$ cat config.mk
export PLATFORM = ihp-sg13g2
export DESIGN_NAME = tinysat_driver
export DESIGN_NICKNAME = d
export VERILOG_FILES = /design/src/rtl/tinysat_driver.sv
export SDC_FILE = /design/constraint.sdc
export NUM_CORES = 1
export LEC_CHECK = 0
export BUFFER_PORTS_ARGS = -buffer_cell sg13g2_buf_2
export CAP_MARGIN = 10
export CORE_MARGIN = 35
export CORE_UTILIZATION = 61
export CTS_CLUSTER_SIZE = 4
export DETAILED_ROUTE_END_ITERATION = 16
export PLACE_DENSITY = 0.91
export SYNTH_ARGS = -nofsm -noshare
export SYNTH_HDL_FRONTEND = slang
export SYNTH_SLANG_ARGS = --single-unit
$ cat constraint.sdc
create_clock -name clk -period 2.48 [get_ports clk]
set_input_delay 0.248 -clock clk [delete_from_list [all_inputs] [get_ports clk]]
set_output_delay 0.248 -clock clk [all_outputs]
set_load 0.02 [all_outputs]
$ cat src/rtl/tinysat_driver.sv
// tinysat_driver: host-side sequencer for the tinysat solver core.
// Takes a CNF instance as 96 literal nibbles and drives the solver pins through
// reset, bank-0 padding, clause load, counter clear and run. It then returns one
// result word per job. Every output comes straight from a register.
//
// Handshakes (lit_*, res_*): a beat transfers on a rising edge where valid and
// ready are both high. A producer holds valid and its payload stable until the
// transfer. lit_ready is high only in LOAD. res_valid is high only in RESULT.
module tinysat_driver #(
  parameter int NUM_BITS         = 6,
  parameter int LOG2_NUM_CLAUSES = 5,
  parameter int RUN_LIMIT        = 2080
) (
  input  logic                clk,
  input  logic                reset_n,
  input  logic                start,
  input  logic                lit_valid,
  output logic                lit_ready,
  input  logic [3:0]          lit_data,
  output logic                sat_reset,
  output logic                sat_run,
  output logic                sat_load,
  output logic [3:0]          sat_data,
  input  logic [7:0]          sat_out,
  output logic                res_valid,
  input  logic                res_ready,
  output logic [NUM_BITS-1:0] res_x,
  output logic                res_sat,
  output logic                res_timeout,
  output logic                busy,
  output logic [2:0]          dbg_state
);

  localparam int NUM_CLAUSES = 1 << LOG2_NUM_CLAUSES;
  localparam int NUM_NIBBLES = 3 * NUM_CLAUSES;
  localparam int BEAT_W      = $clog2(NUM_NIBBLES + 1);
  localparam int RUN_W       = 12;

  typedef enum logic [2:0] {
    ST_IDLE   = 3'd0,
    ST_SRST   = 3'd1,
    ST_PAD    = 3'd2,
    ST_LOAD   = 3'd3,
    ST_CLR    = 3'd4,
    ST_RUN    = 3'd5,
    ST_RESULT = 3'd6
  } state_e;

  state_e                      state_q, state_d;
  logic [LOG2_NUM_CLAUSES-1:0] phase_cnt_q, phase_cnt_d;
  logic [BEAT_W-1:0]           beat_cnt_q, beat_cnt_d;
  logic [RUN_W-1:0]            run_cnt_q, run_cnt_d;
  logic                        lit_ready_q, lit_ready_d;
  logic                        sat_reset_q, sat_reset_d;
  logic                        sat_run_q, sat_run_d;
  logic                        sat_load_q, sat_load_d;
  logic [3:0]                  sat_data_q, sat_data_d;
  logic                        res_valid_q, res_valid_d;
  logic [NUM_BITS-1:0]         res_x_q, res_x_d;
  logic                        res_sat_q, res_sat_d;
  logic                        res_timeout_q, res_timeout_d;
  logic                        busy_q, busy_d;
  logic                        accept;

  assign accept = lit_valid && lit_ready_q;

  // Next-state and next-output logic. Each output register takes the value that
  // belongs to the state being entered, so the outputs line up with state_q.
  always_comb begin
    state_d       = state_q;
    phase_cnt_d   = phase_cnt_q;
    beat_cnt_d    = beat_cnt_q;
    run_cnt_d     = run_cnt_q;
    lit_ready_d   = 1'b0;
    sat_reset_d   = 1'b0;
    sat_run_d     = 1'b0;
    sat_load_d    = 1'b0;
    sat_data_d    = 4'h0;
    res_valid_d   = res_valid_q;
    res_x_d       = res_x_q;
    res_sat_d     = res_sat_q;
    res_timeout_d = res_timeout_q;
    case (state_q)
      ST_IDLE: begin
        sat_reset_d = 1'b1;
        if (start) begin
          state_d     = ST_SRST;
          phase_cnt_d = '0;
        end
      end
      ST_SRST: begin
        if (phase_cnt_q[0]) begin
          state_d     = ST_PAD;
          phase_cnt_d = '0;
          sat_load_d  = 1'b1;
        end else begin
          sat_reset_d = 1'b1;
          phase_cnt_d = phase_cnt_q + 1'b1;
        end
      end
      ST_PAD: begin
        // Zero nibbles fill the solver's bank-0 slots, which the solver does not write.
        if (phase_cnt_q == '1) begin
          state_d     = ST_LOAD;
          beat_cnt_d  = '0;
          lit_ready_d = 1'b1;
        end else begin
          sat_load_d  = 1'b1;
          phase_cnt_d = phase_cnt_q + 1'b1;
        end
      end
      ST_LOAD: begin
        sat_load_d = accept;
        sat_data_d = accept ? lit_data : 4'h0;
        if (accept) beat_cnt_d = beat_cnt_q + 1'b1;
        if (beat_cnt_q == BEAT_W'(NUM_NIBBLES)) begin
          // The last nibble is on the pins this cycle. Clear the solver only after it lands.
          state_d     = ST_CLR;
          sat_reset_d = 1'b1;
        end else begin
          lit_ready_d = !(accept && beat_cnt_q == BEAT_W'(NUM_NIBBLES - 1));
        end
      end
      ST_CLR: begin
        state_d   = ST_RUN;
        run_cnt_d = '0;
        sat_run_d = 1'b1;
      end
      ST_RUN: begin
        run_cnt_d = run_cnt_q + 1'b1;
        if (sat_out[7]) begin
          // done takes priority over a limit reached in the same cycle
          state_d       = ST_RESULT;
          res_valid_d   = 1'b1;
          res_x_d       = sat_out[NUM_BITS-1:0];
          res_sat_d     = sat_out[6];
          res_timeout_d = 1'b0;
        end else if (run_cnt_q == RUN_W'(RUN_LIMIT - 1)) begin
          state_d       = ST_RESULT;
          res_valid_d   = 1'b1;
          res_x_d       = '0;
          res_sat_d     = 1'b0;
          res_timeout_d = 1'b1;
        end else begin
          sat_run_d = 1'b1;
        end
      end
      ST_RESULT: begin
        if (res_ready) begin
          state_d     = ST_IDLE;
          res_valid_d = 1'b0;
          sat_reset_d = 1'b1;
        end
      end
      default: begin
        state_d     = ST_IDLE;
        sat_reset_d = 1'b1;
        res_valid_d = 1'b0;
      end
    endcase
    busy_d = (state_d != ST_IDLE);
  end

  // State, counter and output registers. The reset values match the IDLE outputs.
  always_ff @(posedge clk or negedge reset_n) begin
    if (!reset_n) begin
      state_q       <= ST_IDLE;
      phase_cnt_q   <= '0;
      beat_cnt_q    <= '0;
      run_cnt_q     <= '0;
      lit_ready_q   <= 1'b0;
      sat_reset_q   <= 1'b1;
      sat_run_q     <= 1'b0;
      sat_load_q    <= 1'b0;
      sat_data_q    <= 4'h0;
      res_valid_q   <= 1'b0;
      res_x_q       <= '0;
      res_sat_q     <= 1'b0;
      res_timeout_q <= 1'b0;
      busy_q        <= 1'b0;
    end else begin
      state_q       <= state_d;
      phase_cnt_q   <= phase_cnt_d;
      beat_cnt_q    <= beat_cnt_d;
      run_cnt_q     <= run_cnt_d;
      lit_ready_q   <= lit_ready_d;
      sat_reset_q   <= sat_reset_d;
      sat_run_q     <= sat_run_d;
      sat_load_q    <= sat_load_d;
      sat_data_q    <= sat_data_d;
      res_valid_q   <= res_valid_d;
      res_x_q       <= res_x_d;
      res_sat_q     <= res_sat_d;
      res_timeout_q <= res_timeout_d;
      busy_q        <= busy_d;
    end
  end

  assign lit_ready   = lit_ready_q;
  assign sat_reset   = sat_reset_q;
  assign sat_run     = sat_run_q;
  assign sat_load    = sat_load_q;
  assign sat_data    = sat_data_q;
  assign res_valid   = res_valid_q;
  assign res_x       = res_x_q;
  assign res_sat     = res_sat_q;
  assign res_timeout = res_timeout_q;
  assign busy        = busy_q;
  assign dbg_state   = state_q;

endmodule
$ cat ihp-sg13g2_excerpts/config.mk
# Excerpt of ihp-sg13g2/config.mk
# The design's config.mk overrides what is set with ?=.
export DONT_USE_CELLS += \
sg13g2_lgcp_1 \
sg13g2_sighold \
sg13g2_slgcp_1 \
sg13g2_dfrbp_2
export CORE_MARGIN ?= 17.5
export PLACE_DENSITY ?= 0.65
export MIN_ROUTING_LAYER    ?= Metal2
export MAX_ROUTING_LAYER    ?= Metal5
$ cat ihp-sg13g2_excerpts/tech.lef
# Excerpt of ihp-sg13g2/lef/sg13g2_tech.lef
LAYER Metal1
  TYPE ROUTING ;
  DIRECTION HORIZONTAL ;
  PITCH 0.42 ;
  WIDTH 0.16 ;
END Metal1
LAYER Metal2
  TYPE ROUTING ;
  DIRECTION VERTICAL ;
  PITCH 0.48 ;
  WIDTH 0.20 ;
END Metal2
LAYER Metal3
  TYPE ROUTING ;
  DIRECTION HORIZONTAL ;
  PITCH 0.42 ;
  WIDTH 0.20 ;
END Metal3
LAYER Metal4
  TYPE ROUTING ;
  DIRECTION VERTICAL ;
  PITCH 0.48 ;
  WIDTH 0.20 ;
END Metal4
LAYER Metal5
  TYPE ROUTING ;
  DIRECTION HORIZONTAL ;
  PITCH 0.42 ;
  WIDTH 0.20 ;
END Metal5
# Excerpt of ihp-sg13g2/lef/sg13g2_stdcell.lef
SITE CoreSite
  CLASS CORE ;
  SIZE 0.48 BY 3.78 ;
END CoreSite
$ cat ihp-sg13g2_excerpts/setRC.tcl
# Excerpt of ihp-sg13g2/setRC.tcl
# kohm/um and pF/um, for estimates until the routed wires are extracted.
set_layer_rc -layer Metal2 -resistance 2.53519E-03 -capacitance 1.69121E-04
set_layer_rc -layer Metal3 -resistance 1.54329E-03 -capacitance 1.82832E-04
set_layer_rc -layer Metal4 -resistance 6.31424E-04 -capacitance 1.66454E-04
set_layer_rc -layer Metal5 -resistance 6.84051E-04 -capacitance 8.57431E-05
set_wire_rc -signal -resistance 2.07259E-03 -capacitance 1.73072E-04
set_wire_rc -clock -resistance 2.48603E-03 -capacitance 1.44812E-04
$ cat ihp-sg13g2_excerpts/cells.lib
/* Excerpt of the cell library that the flow read, with its values unchanged. It holds, for a
   selection of cell families, the type with the most total area after synthesis (run 1). It also
   covers part of the worst setup path after layout (run 1). Some of that path's arcs have their
   delay table, in full. Further tables are examples, with their first few index points only.
   Everything else is left out. */
/* ihp-sg13g2/lib/sg13g2_stdcell_typ_1p20V_25C.lib */
library (sg13g2_stdcell_typ_1p20V_25C) {
  delay_model : table_lookup;
  capacitive_load_unit (1,pf);
  leakage_power_unit : "1pW";
  time_unit : "1ns";
  voltage_unit : "1V";
  nom_temperature : 25;
  nom_voltage : 1.2;
  operating_conditions (sg13g2_stdcell_typ_1p20V_25C) {
    process : 1;
    temperature : 25;
    voltage : 1.2;
  }
  power_lut_template (POWER_7x7ds1) {
    variable_1 : input_transition_time;
    variable_2 : total_output_net_capacitance;
  }
  lu_table_template (TIMING_DELAY_7x7ds1) {
    variable_1 : input_net_transition;
    variable_2 : total_output_net_capacitance;
  }
  power_lut_template (passive_POWER_7x1ds1) {
    variable_1 : input_transition_time;
  }
  cell (sg13g2_a21o_1) {
    area : 12.7008;
    cell_leakage_power : 158.296;
    pin (X) {
      direction : "output";
      function : "((A1*A2)+B1)";
    }
    pin (A1) {
      direction : "input";
      capacitance : 0.00271758;
    }
    pin (A2) {
      direction : "input";
      capacitance : 0.00280734;
    }
    pin (B1) {
      direction : "input";
      capacitance : 0.00263163;
    }
  }
  cell (sg13g2_and2_1) {
    area : 9.072;
    cell_leakage_power : 137.61;
    pin (X) {
      direction : "output";
      function : "(A*B)";
    }
    pin (A) {
      direction : "input";
      capacitance : 0.00254256;
    }
    pin (B) {
      direction : "input";
      capacitance : 0.00253612;
    }
  }
  cell (sg13g2_buf_1) {
    area : 7.2576;
    pin (X) {
      direction : "output";
      function : "A";
      timing () {
        related_pin : "A";
        timing_sense : positive_unate;
        timing_type : combinational;
        cell_rise (TIMING_DELAY_7x7ds1) {
          index_1 ("0.0186, 0.0966, 0.174, 0.3294, 0.6408, 1.263, 2.5074");
          index_2 ("0.001, 0.0234, 0.039, 0.0648, 0.108, 0.18, 0.3");
          values ( \
            "0.0497009, 0.115315, 0.158891, 0.230819, 0.350969, 0.551218, 0.884669", \
            "0.0829743, 0.149228, 0.192875, 0.26469, 0.385024, 0.585176, 0.91895", \
            "0.103788, 0.170779, 0.214343, 0.286279, 0.406452, 0.606907, 0.940268", \
            "0.132908, 0.202704, 0.246186, 0.317797, 0.437829, 0.63809, 0.971759", \
            "0.172056, 0.249008, 0.292117, 0.363637, 0.483223, 0.683356, 1.01661", \
            "0.224761, 0.315172, 0.358203, 0.429152, 0.5489, 0.747993, 1.08054", \
            "0.295565, 0.406667, 0.45348, 0.525325, 0.64542, 0.845755, 1.1786" \
          );
        }
      }
    }
    pin (A) {
      direction : "input";
      capacitance : 0.00226339;
    }
  }
  cell (sg13g2_dfrbpq_1) {
    area : 48.9888;
    cell_leakage_power : 510.516;
    pin (Q) {
      direction : "output";
      function : "IQ";
      timing () {
        related_pin : "CLK";
        timing_sense : non_unate;
        timing_type : rising_edge;
        cell_rise (TIMING_DELAY_7x7ds1) {
          index_1 ("0.0186, 0.0966, 0.174, 0.3294, 0.6408, 1.263, 2.5074");
          index_2 ("0.001, 0.0234, 0.039, 0.0648, 0.108, 0.18, 0.3");
          values ( \
            "0.156312, 0.221556, 0.264872, 0.336742, 0.456284, 0.655461, 0.98727", \
            "0.193883, 0.259702, 0.303134, 0.374646, 0.494267, 0.693571, 1.02603", \
            "0.219552, 0.28525, 0.328671, 0.400172, 0.519756, 0.718981, 1.05283", \
            "0.258003, 0.323679, 0.367198, 0.438686, 0.558207, 0.75734, 1.0894", \
            "0.313349, 0.378983, 0.422406, 0.494019, 0.613563, 0.812697, 1.14462", \
            "0.389671, 0.455303, 0.498808, 0.570266, 0.689911, 0.889149, 1.22102", \
            "0.492522, 0.55849, 0.601935, 0.673454, 0.793027, 0.992345, 1.32417" \
          );
        }
      }
    }
    pin (CLK) {
      direction : "input";
      capacitance : 0.00276968;
      internal_power () {
        rise_power (passive_POWER_7x1ds1) {
          index_1 ("0.0186, 0.0966");
          values ( \
            "0.0110468, 0.0106605" \
          );
        }
      }
    }
    pin (D) {
      direction : "input";
      capacitance : 0.00141962;
    }
    pin (RESET_B) {
      direction : "input";
      capacitance : 0.00508666;
    }
    ff (IQ,IQN) {
      clear : "RESET_B'";
      clocked_on : "CLK";
      next_state : "D";
    }
  }
  cell (sg13g2_nand2_1) {
    area : 7.2576;
    cell_leakage_power : 81.2456;
    pin (Y) {
      direction : "output";
      function : "!(A*B)";
      internal_power () {
        related_pin : "B";
        rise_power (POWER_7x7ds1) {
          index_1 ("0.0186, 0.0966");
          index_2 ("0.001, 0.0234, 0.039");
          values ( \
            "0.00191815, 0.00206323, 0.00203896", \
            "0.00176814, 0.00192937, 0.00193448" \
          );
        }
      }
    }
    pin (A) {
      direction : "input";
      capacitance : 0.00288593;
    }
    pin (B) {
      direction : "input";
      capacitance : 0.00297812;
    }
  }
  cell (sg13g2_o21ai_1) {
    area : 9.072;
    cell_leakage_power : 126.64;
    pin (Y) {
      direction : "output";
      function : "!((A1+A2)*B1)";
    }
    pin (A1) {
      direction : "input";
      capacitance : 0.00337155;
    }
    pin (A2) {
      direction : "input";
      capacitance : 0.0033406;
    }
    pin (B1) {
      direction : "input";
      capacitance : 0.00320963;
    }
  }
}
# Word level (Yosys, flattened, before mapping)
# Cells that the tools add are included.
totals:
  reg_bits: 45
  in_bits: 17
  word_cells: 89
op_classes:
  n_addsub: 3
  n_eq_ne: 16
  n_mux: 40
  bitwise: 1
  n_reduce_logical: 15
op_table:
  columns: ["cell", "n"]
  rows:
  - ["12-bit case mux with 2 select lines", 1]
  - ["3-bit two-way mux", 7]
  - ["3-bit case mux with 7 select lines", 1]
  - ["1-bit two-way mux", 15]
  - ["5-bit two-way mux", 3]
  - ["5-bit case mux with 3 select lines", 1]
  - ["7-bit == test, second input constant", 2]
  - ["7-bit two-way mux", 2]
  - ["7-bit case mux with 2 select lines", 1]
  - ["12-bit by 1-bit adder with 12-bit output, second input constant", 1]
  - ["12-bit == test, second input constant", 1]
  - ["6-bit two-way mux", 2]
  - ["2-bit inequality test, second input constant", 5]
  - ["3-bit == test, second input constant", 3]
  - ["3-bit AND reduction", 3]
  - ["4-bit two-way mux", 2]
  - ["7-bit by 1-bit adder with 7-bit output, second input constant", 1]
  - ["3-bit by 2-bit == test with 1-bit output, second input constant", 2]
  - ["1-bit case mux with 3 select lines", 2]
  - ["2-bit nonzero test", 3]
  - ["3-bit nonzero test", 2]
  - ["5-bit by 1-bit adder with 5-bit output, second input constant", 1]
  - ["5-bit == test, second input constant", 1]
  - ["5-bit OR reduction", 1]
  - ["10 further kinds", 12]

# Logic depth before layout (Yosys ltp)
# Gate-level depths: netlist (run 1).
depth:
  word_depth: 5
  mapped_depth: 6
  depth_no_buf: 4

# Least setup slack after synthesis (run 1)
# Ideal clock, no wire load.
synth_timing:
  path_kind: "register to register"
  from: "register state_q[1] (netlist: dbg_state[1])"
  to: "register res_sat_q (netlist: res_sat)"
  setup_time_ps: 119
  t_arrival_ps: 964
  t_required_ps: 2361
  slack_ps: 1397
  stages_incl_launch_ff: 6
  path_buffers: 1
  synth_period_minus_slack_ps: 1083
  cell_sequence: "dfrbpq_1 -> buf_8 -> nand3b_1 -> nor4_2 -> a21oi_2 -> a21o_1"
synth_via:
  elab_chain_cells: 2
synth_rtl:
  columns: ["element", "line", "rtl"]
  rows:
  - ["from (decl)", "49", "state_e state_q, state_d;"]
  - ["from (signal assigned)", "182", "state_q <= state_d;"]
  - ["3-bit == test", "83", "case (state_q)"]
  - ["2-bit AND reduction (no line)", null, null]
  - ["to (signal assigned)", "193", "res_sat_q <= res_sat_d;"]
  - ["to (decl)", "60", "logic res_sat_q, res_sat_d;"]
# Every way passes these cells.
# A chain may end at the register's enable or synchronous reset.

# Worst setup path after layout (run 1)
layout_timing:
  from: "register state_q[0] (netlist: dbg_state[0])"
  to: "register phase_cnt_q[3]"
layout_via:
  elab_chain_cells: 3
  word_cells_on_any_way: 8
layout_rtl:
  columns: ["element", "line", "rtl"]
  rows:
  - ["3-bit by 2-bit == test with 1-bit output (tied with other cells)", "83", null]
  - ["2-bit inequality test (no line) / 3-bit nonzero test (equally long branches)", null, null]
  - ["3-bit AND reduction (no line)", null, null]
  - ["to (signal assigned)", "183", "phase_cnt_q <= phase_cnt_d;"]
  - ["to (decl)", "50", "logic [LOG2_NUM_CLAUSES-1:0] phase_cnt_q, phase_cnt_d;"]
# Several ways; a longest one is shown, not always the timed one.

# Cells and area after synthesis (run 1), for the excerpt's cell types
synth_cell_usage:
  columns: ["cell", "n", "area_um2"]
  rows:
  - ["dfrbpq_1", 45, 2204.5]
  - ["nand2_1", 26, 188.7]
  - ["o21ai_1", 20, 181.4]
  - ["a21o_1", 14, 177.8]
  - ["and2_1", 16, 145.2]
  - ["buf_1", 4, 29.0]
  - ["types not in the excerpt (27)", 132, 1373.3]
  - ["all cells", 257, 4299.9]

# Worst setup path after layout (run 1), arc by arc
# Extracted parasitics: loads include the wires, and delays are computed at the effective capacitance, not at the whole load.
layout_launch:
  path_kind: "register to register"
  launch_clk_at_ns: 0.2183
layout_arcs:
  columns: ["cell", "arc", "edges", "input_wire_delay_ns", "input_slew_ns", "load_pF", "arc_delay_ns"]
  rows:
  - ["dfrbpq_1", "CLK->Q", "rise->rise", 0.0000, 0.0439, 0.0371, 0.2718]
  - ["buf_1", "A->X", "rise->rise", 0.0002, 0.1556, 0.0307, 0.1858]
  - ["buf_1", "A->X", "rise->rise", 0.0003, 0.1313, 0.0297, 0.1763]
  - ["nor2_1", "A->Y", "rise->fall", 0.0005, 0.1274, 0.0076, 0.0808]
  - ["a221oi_1", "A2->Y", "fall->rise", 0.0001, 0.0523, 0.0227, 0.3253]
  - ["and3_1", "C->X", "rise->rise", 0.0001, 0.3369, 0.0036, 0.1949]
  - ["mux2_1", "A0->X", "rise->rise", 0.0000, 0.0392, 0.0041, 0.0965]
layout_capture:
  t_arrival_ns: 1.5512
  t_required_ns: 2.5804
  slack_ns: 1.0292

==> results.ini, run 1 <==
[floorplanning]
die_height_um=154.0
die_w_um=154.0
core_area_um2=6630
initial_core_util_pct=64.86
rows=21
well_tap_count=0
io_pins=38
dieArea_um2=23700

[cells_and_area]
nets=333
diodes=0
regArea_um2=2205
stdcell_count=317
final_layout_size_suffix_gt1_share_pct=17.03
multiInputGateArea_um2=1853
syn_to_final_growth_pct=11.35
fillCellCount=312
final_cell_area_um2=4788

[timing]
drv_fanout=0
setup_ws_ns=1.029
fmax_ghz=0.6893
fin_worst_skew_ns=0.004787
setup_violations=0
tightest_slew_ns=0.3479
final.min_clock_period_ns=1.451
grt_setup_unrepaired=false
final_hold_viol_count=0
tns_ns=0
finalMaxSlewViolations=0
period_share_pct=58.50
slew_headroom_pct=86.13

[place]
dp_cells=305
place_area_um2=4641
hpwl_um=6366
dpl_worst_slack_ns=1.072
io_buffer_count=37
gp_congestion=0.5144

[global_route]
grt_pass1_wl_um=12460
grt_max_degree=9
grt_pass1_vias=2036
grt_use_total_pct=4.537
antenna_found_initial=0
overflow=0

[route]
wl_per_cell_um=25.15
drt_wl_total_um=7971
route.metal4.wl_um=377
metal3_length_um=3565
drt-pass1-iter-count=4
avgViaCountPerCell=6.363
drtAntennaViolNets=0
wirelength_metal2_um=4028
drc=0
top_layer=Metal4
vias=2017
drtIter0Drc=135

[clocking]
cts_tree=built
clk_path_buf_depth=2
path_clk_slew_ns=0.04
root_buffer=buf_4
cts_buffers=9
cts_hold_buf=0
cts_setup_buffers=0
htreeDepth=3
clock_latency_ns=0.22
cts_resized=0
clock-sinks=45

[synth]
yosys.area_share.simple_pct=26.08
synth-xor-area-share_pct=1.350
syn_area_um2=4300
synth_seq_cells=45
avgSynthCellArea_um2=16.73
synth_nets=274
ys_types=33
yosysSeqAreaShare_pct=51.27
synth_compound_area_share_pct=13.08
synth_cells=257
synth_comb_area_leader=simple AND/OR/NAND/NOR gates
synth_warnings=1
synth_mux_area_share_pct=2.574

[worst_hold_path]
hp-class=input pin to register

[power]
power.share.switching_pct=25.88
p_int_uw=1519
leakagePower_uw=0.1403
clkPwrFrac_pct=14.0
power_frac_comb_pct=26.0
powerDensity_nw_per_um2=428.1
power_frac_seq_pct=60.0
power_switching_uw=530.4
peakVddDrop_mv=2.774

[worst_setup_path]
cp_top_family=buffers and inverters
r2r_cells=6
r2r_start=dbg_state[0]
cp_max_fo=8
worstPathArrival_ns=1.55
path_class=register to register
startpoint_type=register
cp_common_cell=buf_1
crit_chain=buf_1, buf_1, nor2_1, a221oi_1, and3_1, mux2_1
slowest_stage=a221oi_1
cp.depth=6
regToRegSetupSlack_ns=1.03
critPathCaptureType=register
worstPathRequired_ns=2.58
timing.rr.end=phase_cnt_q[3]
crit_end=phase_cnt_q[3]
crit_buf_inv=2
critical_path.max_stage_delay_ns=0.33
setup.worst_path.start=dbg_state[0]

[run_status]
status=complete, no violations

[flow_run]
maxCapViolCount=0

## placed cells by master, fill, tap and decap left out
cell      netlist  layout
a21o_1         14      14
a21oi_1        10      10
a21oi_2         1       1
a221oi_1        3       3
a22oi_1         5       5
and2_1         16      16
and3_1          4       4
and3_2          1       1
and4_1          1       1
buf_1           4      20
buf_2           2      37
buf_4           0       9
dfrbpq_1       45      45
inv_1          19      22
mux2_1          5       5
mux2_2          1       1
nand2_1        26      26
nand2b_1       10      10
nand3_1        11      11
nand3b_1        2       2
nand4_1         6       6
nor2_1         14      14
nor2_2          3       3
nor2b_1         2       2
nor3_1          8       8
nor4_1          8       8
nor4_2          2       2
o21ai_1        20      20
or2_1           5       5
or3_1           1       1
or4_1           1       1
xnor2_1         4       4
## per-layer routing
metal   GRT usage, %  vias up
Metal3         7.279       63
Metal1             -     1048
Metal2         11.13      906
Metal5             0        -
Metal4        0.1479        0
## cells in the mapped netlist
library cell  number  area share, %
mux2_1             5            2.1
buf_2              2           0.42
and2_1            16            3.4
buf_16             1            1.1
a22oi_1            5            1.3
o21ai_1           20            4.2
or2_1              5            1.1
and3_1             4            1.2
nor2_2             3           0.76
a21oi_1           10            2.1
nand2b_1          10            2.1
and3_2             1           0.30
nand2_1           26            4.4
nand4_1            6            1.5
buf_1              4           0.68
and4_1             1           0.34
nor3_1             8            1.7
inv_1             19            2.4
dfrbpq_1          45             51
or4_1              1           0.34
nand3_1           11            2.3
buf_8              2            1.1
a21oi_2            1           0.34
a21o_1            14            4.1
nor2_1            14            2.4
mux2_2             1           0.46
nor4_1             8            2.0
or3_1              1           0.30
xnor2_1            4            1.4
nor4_2             2            1.0
a221oi_1           3            1.0
nand3b_1           2           0.59
nor2b_1            2           0.42
## state kept, by name (all words and copies together), names as in the netlist, 3 cells and up
register,count
run_cnt_q,12
res_x,6
phase_cnt_q,5
beat_cnt_q,7
sat_data,4
dbg_state,3
## through the flow
stage | hold WS, ns | utilization (%) | power [µW]
after floorplan | 0.2720 | - | 1648
after global placement | 0.2795 | 70.01 | 1747
after detailed placement | 0.2820 | 70.01 | 1768
after CTS | 0.1620 | 72.22 | 2060
after global routing | 0.1529 | 72.22 | 2151
final | 0.1766 | 72.22 | 2050
## worst min-delay path by stage
| stage | end | cells after the start | start |
|---|---|---|---|
| 6_report | sat_data[3] | 2 | lit_data[3] |
| 5_1_grt | sat_data[3] | 2 | lit_data[3] |
| 4_1_cts | sat_data[3] | 2 | lit_data[3] |
| 3_5_place_dp | res_valid | 2 | res_valid |
| 3_3_place_gp | res_timeout | 2 | res_timeout |
| 2_1_floorplan | phase_cnt_q[4] | 2 | phase_cnt_q[4] |
## cell type report
class,count,area share [%]
sequential,45,46.04
multi-input combinational,184,38.69
timing repair buffer,57,10.04
clock buffer,9,2.728
inverter,19,2.160
clock inverter,3,0.3410
## cell families after synthesis
family	count (synthesis)
flip-flops	45
multiplexers	6
buffers and inverters	28
XOR/XNOR	4
AO/OA/AOI/OAI	53
AND/OR/NAND/NOR	121
## power groups by stage
stage / Clock [µW] / Sequential (µW) / Combinational (µW)
2_1_floorplan: 0 / 1250 / 395
3_3_place_gp: 0 / 1230 / 515
6_report: 286 / 1230 / 533
4_1_cts: 298 / 1230 / 533
5_1_grt: 320 / 1240 / 591
3_5_place_dp: 0 / 1240 / 526
No activity file was read; power rests on OpenSTA's default activity.
==> run 2, diff against run 1 <==
--- a/config.mk
+++ b/config.mk
@@ -8,10 +8,10 @@
 export BUFFER_PORTS_ARGS = -buffer_cell sg13g2_buf_2
 export CAP_MARGIN = 10
 export CORE_MARGIN = 35
-export CORE_UTILIZATION = 61
+export CORE_UTILIZATION = 57
 export CTS_CLUSTER_SIZE = 4
 export DETAILED_ROUTE_END_ITERATION = 16
-export PLACE_DENSITY = 0.91
+export PLACE_DENSITY = 0.86
 export SYNTH_ARGS = -nofsm -noshare
 export SYNTH_HDL_FRONTEND = slang
 export SYNTH_SLANG_ARGS = --single-unit
==> constraint.sdc (replaced) <==
create_clock -name clk -period 1.39 [get_ports clk]
set_input_delay 0.139 -clock clk [delete_from_list [all_inputs] [get_ports clk]]
set_output_delay 0.139 -clock clk [all_outputs]
set_load 0.02 [all_outputs]
==> run 2 against run 1 <==
Net effect: largest cell class unchanged; count of clock-buffer cells in the layout is the same; setup slack lost 0.87 ns; final area grew 0.68%; routed wire length shrank 2.4%; clock power grew 83%; register-to-register slack lost 0.87 ns; highest routed layer unchanged; non-clock buffer count grew 4; power grew 79%.
==> results.ini, run 2 (synthesis results as in run 1) <==
[run_status]
status=complete, no violations

[power]
p_int_uw=2720
power_frac_seq_pct=59.8
power_frac_comb_pct=25.9
peakVddDrop_mv=8.886
power_switching_uw=946.6
powerDensity_nw_per_um2=760.6
power.share.switching_pct=25.82
clkPwrFrac_pct=14.3
leakagePower_uw=0.1738

[floorplanning]
die_w_um=156.9
core_area_um2=7185
dieArea_um2=24600
rows=22
io_pins=38
die_height_um=156.9
initial_core_util_pct=59.85
well_tap_count=0

[cells_and_area]
mostFrequentLayoutCell=dfrbpq_1
diodes=0
final_layout_size_suffix_gt1_share_pct=17.45
top_register=run_cnt_q
most-common-layout-cells=dfrbpq_1 (45), buf_2 (39), nand2_1 (26)
fillCellCount=338
final_cell_area_um2=4821
largest_register_ffs=12
syn_to_final_growth_pct=12.11
nets=337

[worst_setup_path]
worstPathRequired_ns=1.50
cp_max_fo=7
critPathCaptureType=register
worstPathArrival_ns=1.34
path_class=register to register
startpoint_type=register

[timing]
slew_headroom_pct=85.53
tns_ns=0
fin_worst_skew_ns=0.005560
fmax_ghz=0.8119
fin_hold_ws_ns=0.06004
grt_setup_unrepaired=false
tightest_slew_ns=0.3628
drv_fanout=0
final_hold_viol_count=0
period_share_pct=88.61
final.min_clock_period_ns=1.232
setup_ws_ns=0.1583
setup_violations=0
finalMaxSlewViolations=0

[global_route]
overflow=0
grt_pass1_wl_um=11960
grt_use_total_pct=4.255
antenna_found_initial=0
top_usage_layer=Metal2
grt_max_degree=9
metal4_usage_pct=0
metal2_usage_pct=10.12
use_metal3_pct=7.193
grt_pass1_vias=1969

[route]
avgViaCountPerCell=6.265
wl_per_cell_um=24.22
drt-pass1-iter-count=4
metal3_length_um=3716
vias=2011
route.metal4.wl_um=257
drtIter0Drc=141
drtAntennaViolNets=0
wirelength_metal2_um=3801
drc=0
drt_wl_total_um=7776

[clocking]
root_buffer=buf_4
clock-sinks=45
path_clk_slew_ns=0.05
cts_setup_buffers=0
cts_buffers=9
clk_path_buf_depth=2
cts_resized=0
cts_hold_buf=0
clock_latency_ns=0.22
htreeDepth=3
cts_tree=built

[place]
io_buffer_count=37
gp_congestion=0.5297
dpl_worst_slack_ns=0.1523
place_area_um2=4674
hpwl_um=6228

[worst_hold_path]
hp-class=input pin to register

[flow_run]
maxCapViolCount=0

## run 2: cell types whose count changed in the layout (fill, tap and decap cells not counted), sizes merged
cell and delta:
buf +4
## run 2: cell type report
class / instances / area (µm²) / share of cell area (%)
clock inverter: 3 / 16.33 / 0.3387
timing repair buffer: 61 / 513.5 / 10.65
clock buffer: 9 / 130.6 / 2.710
inverter: 19 / 103.4 / 2.145
sequential: 45 / 2205 / 45.73
multi-input combinational: 184 / 1853 / 38.43
## run 2: metrics by stage
step                      power (µW)  instances  utilization [%]
after floorplan                 2939        257                -
after global placement          3136        309            65.05
after detailed placement        3162        309            65.05
after CTS                       3685        321            67.10
after global routing            3834        321            67.10
final                           3667        321            67.10
## run 2: worst paths after layout
| kind | start | endpoint | slack (ns) | depth (start not counted) |
|---|---|---|---|---|
| setup / recovery | dbg_state[1] | phase_cnt_q[3] | 0.16 | 5 |
| hold / removal | lit_data[3] | sat_data[3] | 0.06 | 2 |
| setup reg to reg | dbg_state[1] | phase_cnt_q[3] | 0.16 | 5 |
| hold reg to reg | res_valid | res_valid | 0.29 | 2 |
| max in group asynchronous | reset_n | dbg_state[1] | 0.81 | 3 |
| min in group asynchronous | reset_n | beat_cnt_q[4] | 0.14 | 1 |
## run 2: metal layers
metal / up-vias / part of all wire, %
Metal1: 1052 / -
Metal2: 905 / 49
Metal3: 54 / 48
Metal4: 0 / 3.3
Metal5: - / 0
## run 2: critical path, stage by stage, from the launching register on
cell,delay [ns]
dfrbpq_1,0.26
buf_1,0.14
inv_1,0.08
a221oi_1,0.34
and3_1,0.20
mux2_1,0.10
## run 2: power by group through the flow
| stage | clock network (µW) | registers [µW] | logic [µW] |
|---|---|---|---|
| final | 523 | 2190 | 951 |
| after global routing | 579 | 2210 | 1050 |
| after CTS | 536 | 2190 | 957 |
| after detailed placement | 0 | 2210 | 949 |
| after global placement | 0 | 2200 | 932 |
| after floorplan | 0 | 2240 | 704 |
==> run 3, diff against run 2 <==
--- a/config.mk
+++ b/config.mk
@@ -7,7 +7,7 @@
 export LEC_CHECK = 0
 export BUFFER_PORTS_ARGS = -buffer_cell sg13g2_buf_2
 export CAP_MARGIN = 10
-export CORE_MARGIN = 35
+export CORE_MARGIN = 22
 export CORE_UTILIZATION = 57
 export CTS_CLUSTER_SIZE = 4
 export DETAILED_ROUTE_END_ITERATION = 16
==> run 3 against run 2 <==
Net effect: hold slack lost 0.0025 ns; routed wire length decreased by 3.2%; die area down 30%; final area increased by 0.68%; setup slack worse by 0.043 ns; non-clock buffer count is 5 higher; cell count grew 1.6%; maximum frequency fell by 3.4%.
==> results.ini, run 3 (synthesis results as in run 1) <==
[floorplanning]
die_height_um=130.9
well_tap_count=0
dieArea_um2=17120
rows=22
io_pins=38
core_area_um2=7185
die_w_um=130.9
initial_core_util_pct=59.85

[route]
drt_wl_total_um=7530
drtIter0Drc=101
drt-pass1-iter-count=4
avgViaCountPerCell=6.261
wl_per_cell_um=23.10
vias=2041
drtAntennaViolNets=0
drc=0

[global_route]
antenna_found_initial=0
grt_pass1_wl_um=11960
grt_use_total_pct=6.087
grt_max_degree=9
grt_pass1_vias=2019
overflow=0

[timing]
fin_hold_ws_ns=0.05753
period_share_pct=91.73
drv_fanout=0
final_hold_viol_count=0
tns_ns=0
tightest_slew_ns=0.3401
fin_worst_skew_ns=0.002867
slew_headroom_pct=86.44
fmax_ghz=0.7843
setup_violations=0
finalMaxSlewViolations=0
final.min_clock_period_ns=1.275
grt_setup_unrepaired=false

[worst_setup_path]
path_class=register to register
cp_max_fo=8
regToRegSetupSlack_ns=0.11
crit_end=phase_cnt_q[3]
worstPathArrival_ns=1.38
startpoint_type=register
r2r_start=dbg_state[1]
timing.rr.end=phase_cnt_q[3]
worstPathRequired_ns=1.50
setup.worst_path.start=dbg_state[1]
r2r_cells=5
critPathCaptureType=register

[clocking]
htreeDepth=3
cts_setup_buffers=0
cts_resized=0
path_clk_slew_ns=0.04
clock-sinks=45
cts_hold_buf=0
cts_buffers=9
root_buffer=buf_4
clk_path_buf_depth=2
cts_tree=built
clock_latency_ns=0.23

[cells_and_area]
stdcell_count=326
top_register=run_cnt_q
largest_register_ffs=12
diodes=0
mostFrequentLayoutCell=dfrbpq_1
final_layout_size_suffix_gt1_share_pct=16.56
most-common-layout-cells=dfrbpq_1 (45), buf_2 (37), buf_1 (29)
syn_to_final_growth_pct=12.87
nets=342

[power]
powerDensity_nw_per_um2=757.0
leakagePower_uw=0.1706
peakVddDrop_mv=6.867

[place]
dp_cells=314
hpwl_um=5929
gp_congestion=0.5443
io_buffer_count=37

[run_status]
status=complete, no violations

[flow_run]
maxCapViolCount=0

[worst_hold_path]
hp-class=input pin to register

run 3: cell count changes in the layout (fill, tap and decap cells not counted), sizes merged:
cell / delta
buf: +5
run 3: area by class of cell:
cell class                      count  area [µm²]
Clock inverter                      3       16.33
Multi-Input combinational cell    184        1853
Sequential cell                    45        2205
Inverter                           19       103.4
Fill cell                         354        2332
Clock buffer                        9       130.6
Timing Repair Buffer               66       546.1
run 3: how the worst min path moves through the flow:
stage,to,startpoint,depth (start not counted),slack (ns)
after floorplan,sat_data[0],lit_data[0],1,0.23
after detailed placement,res_valid,res_valid,2,0.28
after global placement,res_valid,res_valid,2,0.27
after global routing,sat_data[1],lit_data[1],2,0.03
final,sat_data[1],lit_data[1],2,0.06
after CTS,sat_data[1],lit_data[1],2,0.05
run 3: critical path, cell delays in order (launching register included):
cell and delay, ns:
dfrbpq_1 0.25, buf_1 0.18, inv_1 0.10, a221oi_1 0.33, and3_1 0.20, mux2_1 0.10
run 3: metal layers:
metal   routed length [µm]  vias to the layer above  GRT usage, %
Metal1                   -                     1067             -
Metal2                3913                      905         15.37
Metal3                3357                       69         9.670
Metal4                 259                        0             0
Metal5                   0                        -             0
run 3: power by group:
group,switching [µW],internal [µW]
sequential,132,2060
clock,273,244
combinational,545,416
run 3: metrics by stage:
stage	area [µm²]	setup WS [ns]	utilization, %	total power [µW]
6_report	4854	0.1150	67.55	3674
3_5_place_dp	4707	0.1410	65.51	3170
5_1_grt	4854	0.02020	67.55	3833
3_3_place_gp	4707	0.2131	65.51	3134
4_1_cts	4854	0.1192	67.55	3684
2_1_floorplan	4300	0.3069	-	2939
